**config.mk**
```make
export PLATFORM = ihp-sg13g2
export DESIGN_NAME = seq_divider
export DESIGN_NICKNAME = d
export VERILOG_FILES = /design/src/rtl/div_pkg.sv /design/src/rtl/div_step.sv /design/src/rtl/seq_divider.sv
export SDC_FILE = /design/constraint.sdc
export NUM_CORES = 1
export LEC_CHECK = 0
export ABC_AREA = 1
export BUFFER_PORTS_ARGS = -buffer_cell sg13g2_buf_2
export CAP_MARGIN = 5
export CORE_ASPECT_RATIO = 0.5
export CORE_MARGIN = 24
export CORE_UTILIZATION = 50
export CTS_CLUSTER_SIZE = 7
export DETAILED_ROUTE_END_ITERATION = 12
export PLACE_DENSITY = 0.68
export SETUP_SLACK_MARGIN = 0.3
export SYNTH_ARGS = -nofsm -noshare
export SYNTH_HDL_FRONTEND = slang
export SYNTH_SLANG_ARGS = --single-unit
export TNS_END_PERCENT = 5
```
**constraint.sdc**
```tcl
create_clock -name clk -period 5 [get_ports clk]
set_input_delay 0 -clock clk [delete_from_list [all_inputs] [get_ports clk]]
set_output_delay 0 -clock clk [all_outputs]
set_load 0.005 [all_outputs]
```
**src/rtl/div_pkg.sv**
```systemverilog
// Shared types and helpers for the sequential restoring divider.
package div_pkg;

    // Controller states: waiting for operands, iterating, holding a result.
    typedef enum logic [1:0] {
        IDLE = 2'd0,
        CALC = 2'd1,
        DONE = 2'd2
    } div_state_e;

    // Widest operand the sign helper handles; callers widen into it and
    // truncate the result back to their own width.
    localparam int MAX_W = 64;

    // Two's-complement negate when neg is set, pass-through otherwise.
    // Used both to take magnitudes on accept and to restore signs at the end.
    function automatic logic [MAX_W-1:0] cond_negate(input logic [MAX_W-1:0] v,
                                                     input logic             neg);
        return neg ? (~v + MAX_W'(1)) : v;
    endfunction

endpackage

```
**src/rtl/div_step.sv**
```systemverilog
// One radix-2 restoring division step (purely combinational).
module div_step #(
    parameter int M = 32
) (
    input  logic [M-1:0] rem,
    input  logic         dividend_msb,
    input  logic [M-1:0] divisor,
    output logic [M-1:0] next_rem,
    output logic         q_bit
);

    logic [M:0] partial;

    // Shift the next dividend bit into the remainder and subtract if it fits.
    // The comparison is M+1 bits wide so a remainder with its MSB set still
    // compares correctly against large divisors.
    always_comb begin
        partial  = {rem, dividend_msb};
        next_rem = partial[M-1:0];
        q_bit    = 1'b0;
        if (partial >= {1'b0, divisor}) begin
            next_rem = M'(partial - {1'b0, divisor});
            q_bit    = 1'b1;
        end
    end

endmodule

```
**src/rtl/seq_divider.sv**
```systemverilog
// Multi-cycle restoring integer divider with valid/ready on both sides,
// optional two's-complement mode and deterministic divide-by-zero results.
module seq_divider
    import div_pkg::*;
#(
    parameter int M         = 32,
    parameter bit SIGNED_EN = 1'b1
) (
    input  logic         clk,
    input  logic         rst_n,
    input  logic         in_valid,
    output logic         in_ready,
    input  logic [M-1:0] A,
    input  logic [M-1:0] B,
    input  logic         is_signed,
    output logic         out_valid,
    input  logic         out_ready,
    output logic [M-1:0] quotient,
    output logic [M-1:0] remainder,
    output logic         error,
    output logic         busy
);

    localparam int CNT_W = $clog2(M);

    div_state_e       state_q, state_d;
    logic [CNT_W-1:0] cnt_q, cnt_d;
    logic [M-1:0]     rem_q, rem_d;
    logic [M-1:0]     dq_q, dq_d;        // dividend bits shift out, quotient bits shift in
    logic [M-1:0]     dvs_q, dvs_d;
    logic             neg_quo_q, neg_quo_d;
    logic             neg_rem_q, neg_rem_d;
    logic [M-1:0]     quotient_q, quotient_d;
    logic [M-1:0]     remainder_q, remainder_d;
    logic             error_q, error_d;

    logic             mode_signed;
    logic             a_neg, b_neg;
    logic [M-1:0]     a_mag, b_mag;
    logic [M-1:0]     step_rem;
    logic             step_q_bit;
    logic [M-1:0]     q_shift;

    div_step #(.M(M)) u_step (
        .rem          (rem_q),
        .dividend_msb (dq_q[M-1]),
        .divisor      (dvs_q),
        .next_rem     (step_rem),
        .q_bit        (step_q_bit)
    );

    // Operand magnitudes and sign flags, consumed only on the accept cycle.
    always_comb begin
        mode_signed = is_signed && SIGNED_EN;
        a_neg       = mode_signed && A[M-1];
        b_neg       = mode_signed && B[M-1];
        a_mag       = M'(cond_negate(MAX_W'(A), a_neg));
        b_mag       = M'(cond_negate(MAX_W'(B), b_neg));
    end

    // Next-state and datapath update; registers hold unless a state acts.
    always_comb begin
        state_d     = state_q;
        cnt_d       = cnt_q;
        rem_d       = rem_q;
        dq_d        = dq_q;
        dvs_d       = dvs_q;
        neg_quo_d   = neg_quo_q;
        neg_rem_d   = neg_rem_q;
        quotient_d  = quotient_q;
        remainder_d = remainder_q;
        error_d     = error_q;
        q_shift     = {dq_q[M-2:0], step_q_bit};

        case (state_q)
            IDLE: begin
                if (in_valid) begin
                    if (B == '0) begin
                        // Divide by zero skips the iteration entirely.
                        error_d     = 1'b1;
                        quotient_d  = '1;
                        remainder_d = A;
                        state_d     = DONE;
                    end else begin
                        error_d   = 1'b0;
                        rem_d     = '0;
                        dq_d      = a_mag;
                        dvs_d     = b_mag;
                        neg_quo_d = a_neg ^ b_neg;
                        neg_rem_d = a_neg;
                        cnt_d     = CNT_W'(M - 1);
                        state_d   = CALC;
                    end
                end
            end
            CALC: begin
                rem_d = step_rem;
                dq_d  = q_shift;
                cnt_d = cnt_q - CNT_W'(1);
                if (cnt_q == '0) begin
                    // Last step: restore signs while publishing the result.
                    // MIN_INT / -1 wraps naturally to MIN_INT here.
                    quotient_d  = M'(cond_negate(MAX_W'(q_shift), neg_quo_q));
                    remainder_d = M'(cond_negate(MAX_W'(step_rem), neg_rem_q));
                    state_d     = DONE;
                end
            end
            DONE: begin
                if (out_ready) begin
                    state_d = IDLE;
                end
            end
            default: begin
                state_d = IDLE;
            end
        endcase
    end

    // State and datapath registers; reset aborts any operation in flight.
    always_ff @(posedge clk or negedge rst_n) begin
        if (!rst_n) begin
            state_q     <= IDLE;
            cnt_q       <= '0;
            rem_q       <= '0;
            dq_q        <= '0;
            dvs_q       <= '0;
            neg_quo_q   <= 1'b0;
            neg_rem_q   <= 1'b0;
            quotient_q  <= '0;
            remainder_q <= '0;
            error_q     <= 1'b0;
        end else begin
            state_q     <= state_d;
            cnt_q       <= cnt_d;
            rem_q       <= rem_d;
            dq_q        <= dq_d;
            dvs_q       <= dvs_d;
            neg_quo_q   <= neg_quo_d;
            neg_rem_q   <= neg_rem_d;
            quotient_q  <= quotient_d;
            remainder_q <= remainder_d;
            error_q     <= error_d;
        end
    end

    assign in_ready  = (state_q == IDLE);
    assign out_valid = (state_q == DONE);
    assign busy      = (state_q != IDLE);
    assign quotient  = quotient_q;
    assign remainder = remainder_q;
    assign error     = error_q;

endmodule

```
==> flow_summary.yaml, run 1 <==
sta:
  fin_ws_ps: 728
  worst_pin_slew_ps: 347
  hold_ws_ps: 29.9
  drv_slew: 0
  skew_ps: 5.21
  drv_fanout: 1
  fmax_ghz: 0.234
  tns_ps: 0
  fin_crit_sh_pct: 85.4
  rsz0062_at_grt: "yes"
  slew-limit-headroom_pct: 86.2
  setup_violations: 0
  final_hold_viol_count: 0
  period_needed_ps: 4270
yosys:
  synthCells: 1641
  synthFlopType: "dfrbpq_1"
  yosysWarnings: 1
  ys_seq_area_share_pct: 40.4
  syn_nets: 1710
  synth_cell_types: 31
  syn_avg_cell_area_um2: 12.6
  ys_ff_latch: 170
  syn_area_um2: 20600
power_and_ir_drop:
  seq_power_share_pct: 36.0
  p_sw_uw: 2890
  power_switching_share_pct: 35.2
  p_leak_uw: 1.09
  p_int_uw: 5330
  p_per_area_nw_per_um2: 325
  pwr-share-clk_pct: 23.9
  vdd_ir_drop_max_v: 0.00703
  combPwrFrac_pct: 40.1
placement:
  place_congestion: 0.500
  portBuffers: 136
  post-place-ws_ps: 413
  dpl.hpwl_um: 39200
setup_path:
  critPathArrivalTime_ps: 4440
  cp_slowest_cell: "dlygate4sd3_1"
  r2r_cells: 49
  cp_top_family: "simple AND/OR/NAND/NOR gates"
  cpMostUsedCell: "nor2_1"
  r2r_start: "dvs_q[0]"
  crit_required_ps: 5170
  endpoint_kind: "flop"
  crit_path_max_incr_delay_ps: 420
  start_kind: "primary input"
  r2r_slack_ps: 740
  critPathBufInv: 26
  regToRegEndpoint: "quotient[27]"
  worstPathMaxFanout: 4
  path_class: "in -> reg"
layout:
  layout_common_cells: "263 x nand2_1, 228 x nor2_1, 215 x inv_1"
  drive_above_1_share_pct: 13.1
  nNetsFinal: 2005
  final_common_cell: "nand2_1"
  diodes: 0
  syn_to_final_growth_pct: 23.0
grt:
  overflow: 0
  grtUsageTotal_pct: 9.90
  grt_max_degree: 17
  grt_pass1_wl_um: 75500
  antenna_found_initial: 0
  grt_pass1_vias: 11800
worst_hold_path:
  hold-path-endpoint: "dvs_q[1]"
  hold_class: "in -> reg"
  holdPathStages: 5
  hp-start: "B[1]"
drt:
  drc: 0
  drt_pass1_iterations: 5
  antenna_left: 0
  num_vias: 11600
  post_drt_wl_per_cell_um: 25.1
  viasPerCell: 5.95
  drtIter0Drc: 627
  routed_wl_um: 48800
cts:
  htreeDepth: 5
  clock_latency_ps: 290
  clockRootBuffer: "buf_16"
  cts.sink_count: 170
  cts_tree: "done"
  cts_buffers: 49
  cts_buffer_depth: 3
  clk_pin_slew_ps: 20
floorplan:
  row_count: 37
  fp.coreArea_um2: 40100
  start_util_pct: 51.3
  die_w_um: 335
  die_y_um: 192
  io_pins: 137
  die-area_um2: 64200
  nWellTaps: 0
outcome:
  violations: "fanout limit"
  status: "complete, but fails checks"
run:
  drv_cap: 0
[stage by stage]
step           area (um2)  power [uW]  instances  util [%]
6_report            25300        8230       1944      63.1
5_1_grt             25300        8750       1944      63.1
4_1_cts             25200        8190       1934      62.8
3_5_place_dp        22200        6170       1832      55.3
3_3_place_gp        22200        6100       1832      55.3
2_1_floorplan       20600        5110       1641         -
[metal layers]
metal | wire [um] | up-vias | track usage, % | share of wire, %
Metal5 | 42 | - | 0 | 0.086
Metal3 | 24600 | 311 | 18.5 | 50
Metal1 | - | 6008 | - | -
Metal4 | 1540 | 4 | 0.0675 | 3.1
Metal2 | 22600 | 5253 | 21.3 | 46
[worst min-delay path: stages]
cell     delay (ps)
buf_2            50
inv_1            50
xnor2_1          70
nand2_1          60
o21ai_1          50
[area by class of cell]
class	count	area [um2]
Clock buffer	49	2220
Clock inverter	10	54.4
Fill cell	2149	14800
Inverter	226	1270
Multi-Input combinational cell	1176	10500
Sequential cell	170	8330
Timing Repair Buffer	313	2910
[power groups by stage]
stage	Clock (uW)	Sequential (uW)	Combinational, uW
after floorplan	0	2910	2210
after global placement	0	2960	3140
after detailed placement	0	2970	3200
after CTS	1980	2960	3250
after global routing	2040	3020	3700
final	1970	2960	3300
[synth_stat cells (15+ instances only)]
cell	instances	share of area, %
nand2_1	264	9.3
o21ai_1	212	9.3
a221oi_1	15	1.1
buf_1	67	2.4
nand2b_1	34	1.5
inv_2	19	0.67
a21oi_1	111	4.9
nor3_1	19	0.84
nor2b_1	25	1.1
nor2_1	229	8.1
nand3_1	89	3.9
nand2_2	26	1.4
inv_1	207	5.5
dfrbpq_1	170	40
a21o_1	21	1.3
xnor2_1	51	3.6
and2_1	15	0.66
[cells by family (layout without fill, tap and decap cells)]
group	Yosys count	after routing	synth area share [%]
AND/OR/NAND/NOR	735	735	28.7
AO/OA/AOI/OAI	372	372	17.3
buffers and inverters	295	598	8.66
flip-flops	170	170	40.4
multiplexers	4	4	0.352
XOR/XNOR	65	65	4.58
[repair_timing]
action                                  4_1_cts  5_1_grt
endpoints found under the setup margin        0      156
hold buffers                                 43        0
setup buffers                                 0       10
resized for setup                             0       12
hold endpoints to repair                     42        0
[registers in the layout (all words and copies together) (netlist names)]
| name | count |
|---|---|
| dq_q | 32 |
| dvs_q | 32 |
| cnt_q | 5 |
| quotient | 32 |
| rem_q | 32 |
| neg_rem_q | 1 |
| remainder | 32 |
| neg_quo_q | 1 |
| state_q | 2 |
| error | 1 |
[worst max path at each step]
stage	depth (start not counted)	start	slack [ps]	end
after floorplan	45	dq_q[31]	1300	remainder[25]
after global placement	38	B[1]	550	rem_q[11]
after detailed placement	38	B[1]	410	rem_q[15]
after CTS	39	B[0]	320	rem_q[13]
after global routing	50	dvs_q[0]	240	quotient[29]
final	54	A[2]	730	dq_q[31]
Note: power is estimated with default switching activity, not from simulation.
==> inputs of run 2 (changes only) <==
--- a/config.mk
+++ b/config.mk
@@ -11,9 +11,10 @@
 export CORE_ASPECT_RATIO = 0.5
 export CORE_MARGIN = 24
 export CORE_UTILIZATION = 50
+export CTS_BUF_LIST = sg13g2_buf_4 sg13g2_buf_8 sg13g2_buf_16
 export CTS_CLUSTER_SIZE = 7
 export DETAILED_ROUTE_END_ITERATION = 12
-export PLACE_DENSITY = 0.68
+export PLACE_DENSITY = 0.71
 export SETUP_SLACK_MARGIN = 0.3
 export SYNTH_ARGS = -nofsm -noshare
 export SYNTH_HDL_FRONTEND = slang
==> run 2 against run 1 <==
Clock skew grew 1.1 ps. Combinational power about the same. The flow still finishes with violations (fanout limit). Hold slack got worse by 11 ps. Highest routed layer unchanged.
==> flow_summary.yaml, run 2 (synthesized netlist as in run 1, its figures left out) <==
outcome:
  status: "complete, but fails checks"
  violations: "fanout limit"
cts:
  cts_buffer_depth: 3
  cts_tree: "done"
  cts.sink_count: 170
  clockRootBuffer: "buf_16"
  clk_pin_slew_ps: 20
  clock_latency_ps: 290
  htreeDepth: 5
  cts_buffers: 49
sta:
  period_needed_ps: 4360
  fin_crit_sh_pct: 87.3
  fmax_ghz: 0.229
  drv_fanout: 1
  setup_violations: 0
  worst_pin_slew_ps: 408
  tns_ps: 0
  slew-limit-headroom_pct: 83.7
  final_hold_viol_count: 0
  rsz0062_at_grt: "yes"
  drv_slew: 0
  skew_ps: 6.28
power_and_ir_drop:
  p_leak_uw: 1.09
  vdd_ir_drop_max_v: 0.0189
  p_per_area_nw_per_um2: 326
  power_uw: 8240
placement:
  portBuffers: 136
  place_congestion: 0.506
  dpl.hpwl_um: 39200
worst_hold_path:
  holdPathStages: 5
  hold_class: "in -> reg"
  hold-path-endpoint: "dvs_q[2]"
  hp-start: "B[2]"
setup_path:
  start_kind: "flop"
  crit_required_ps: 5170
  worstPathMaxFanout: 8
  crit_path_max_incr_delay_ps: 260
  r2r_slack_ps: 640
  endpoint_kind: "flop"
  cp_slowest_cell: "nand4_1"
  path_class: "reg -> reg"
  cpMostUsedCell: "nand2_2"
  r2r_start: "rem_q[0]"
  critPathArrivalTime_ps: 4530
  regToRegEndpoint: "remainder[25]"
  r2r_cells: 45
floorplan:
  nWellTaps: 0
  die_y_um: 192
  start_util_pct: 51.3
  row_count: 37
  io_pins: 137
  fp.coreArea_um2: 40100
  die_w_um: 335
  die-area_um2: 64200
drt:
  routed_wl_um: 49300
  drt_pass1_iterations: 5
  antenna_left: 0
  drc: 0
  num_vias: 11700
  viasPerCell: 6.01
  post_drt_wl_per_cell_um: 25.4
  drtIter0Drc: 776
layout:
  final_common_cell: "nand2_1"
  nNetsFinal: 2002
  syn_to_final_growth_pct: 22.8
  layout_common_cells: "261 x nand2_1, 228 x nor2_1, 215 x inv_1"
  drive_above_1_share_pct: 13.3
  diodes: 0
  fill_cells: 2140
grt:
  grt_pass1_wl_um: 76000
  grtUsageTotal_pct: 9.99
  grt_max_degree: 17
  overflow: 0
  grt_pass1_vias: 11700
  antenna_found_initial: 0
run:
  drv_cap: 0
[run 2: cell types whose count changed in the layout (fill, tap and decap cells not counted)]
cell     previous run  this run
nand2_1           263       261
buf_2             139       144
nor2b_2             1         0
nor4_2              1         0
nor4_1              3         4
nor3_2              7         6
nor2b_1            24        25
nand2_2            27        29
buf_1             131       123
nor3_1             15        16
[run 2: layer usage]
metal | wire, um | vias up | global-route usage (%)
Metal5 | 235 | - | 0.0532
Metal4 | 2010 | 18 | 0.0944
Metal3 | 24000 | 404 | 17.9
Metal2 | 23000 | 5241 | 22.3
Metal1 | - | 5999 | -
[run 2: where the power goes]
part	total, uW	switching (uW)	internal (uW)
registers	2980	256	2720
clock network	1970	543	1420
logic	3300	2110	1190
total	8240	2910	5330
[run 2: metrics by stage]
stage          utilization [%]  setup slack, ps  cell area, um2  cells  hold WS (ps)
6_report                  63.0              637           25300   1941          18.8
5_1_grt                   63.0              252           25300   1941          19.3
4_1_cts                   62.7              381           25200   1931          8.28
3_5_place_dp              55.3              497           22200   1829           198
3_3_place_gp              55.3              649           22200   1829           196
2_1_floorplan                -             1300           20600   1641          97.0
[run 2: worst max-delay path: cells and delay by family, from the launching register on]
family / cells / cell delay [ps]
AO/OA/AOI/OAI: 5 / 800
buffers and inverters: 4 / 520
flip-flops: 1 / 230
AND/OR/NAND/NOR: 36 / 2710
[run 2: worst max path at each step]
stage	cells past startpoint	startpoint	end
after floorplan	45	dq_q[31]	remainder[25]
after detailed placement	38	B[1]	rem_q[11]
after CTS	40	B[0]	dvs_q[31]
final	45	rem_q[0]	remainder[25]
after global placement	38	B[1]	quotient[7]
after global routing	49	dvs_q[0]	quotient[27]
[run 2: area by class of cell]
type	instances	area, um2	share of cell area [%]
clock buffer	49	2220	8.78
clock inverter	10	54.4	0.215
timing repair buffer	310	2900	11.5
sequential	170	8330	32.9
inverter	226	1270	5.01
multi-input combinational	1176	10500	41.6
[run 2: timing repair]
action | 4_1_cts | 5_1_grt
resized for setup | 0 | 13
setup buffers | 0 | 10
hold buffers | 43 | 0
setup endpoints to repair | 0 | 141
endpoints found under the hold margin | 46 | 0
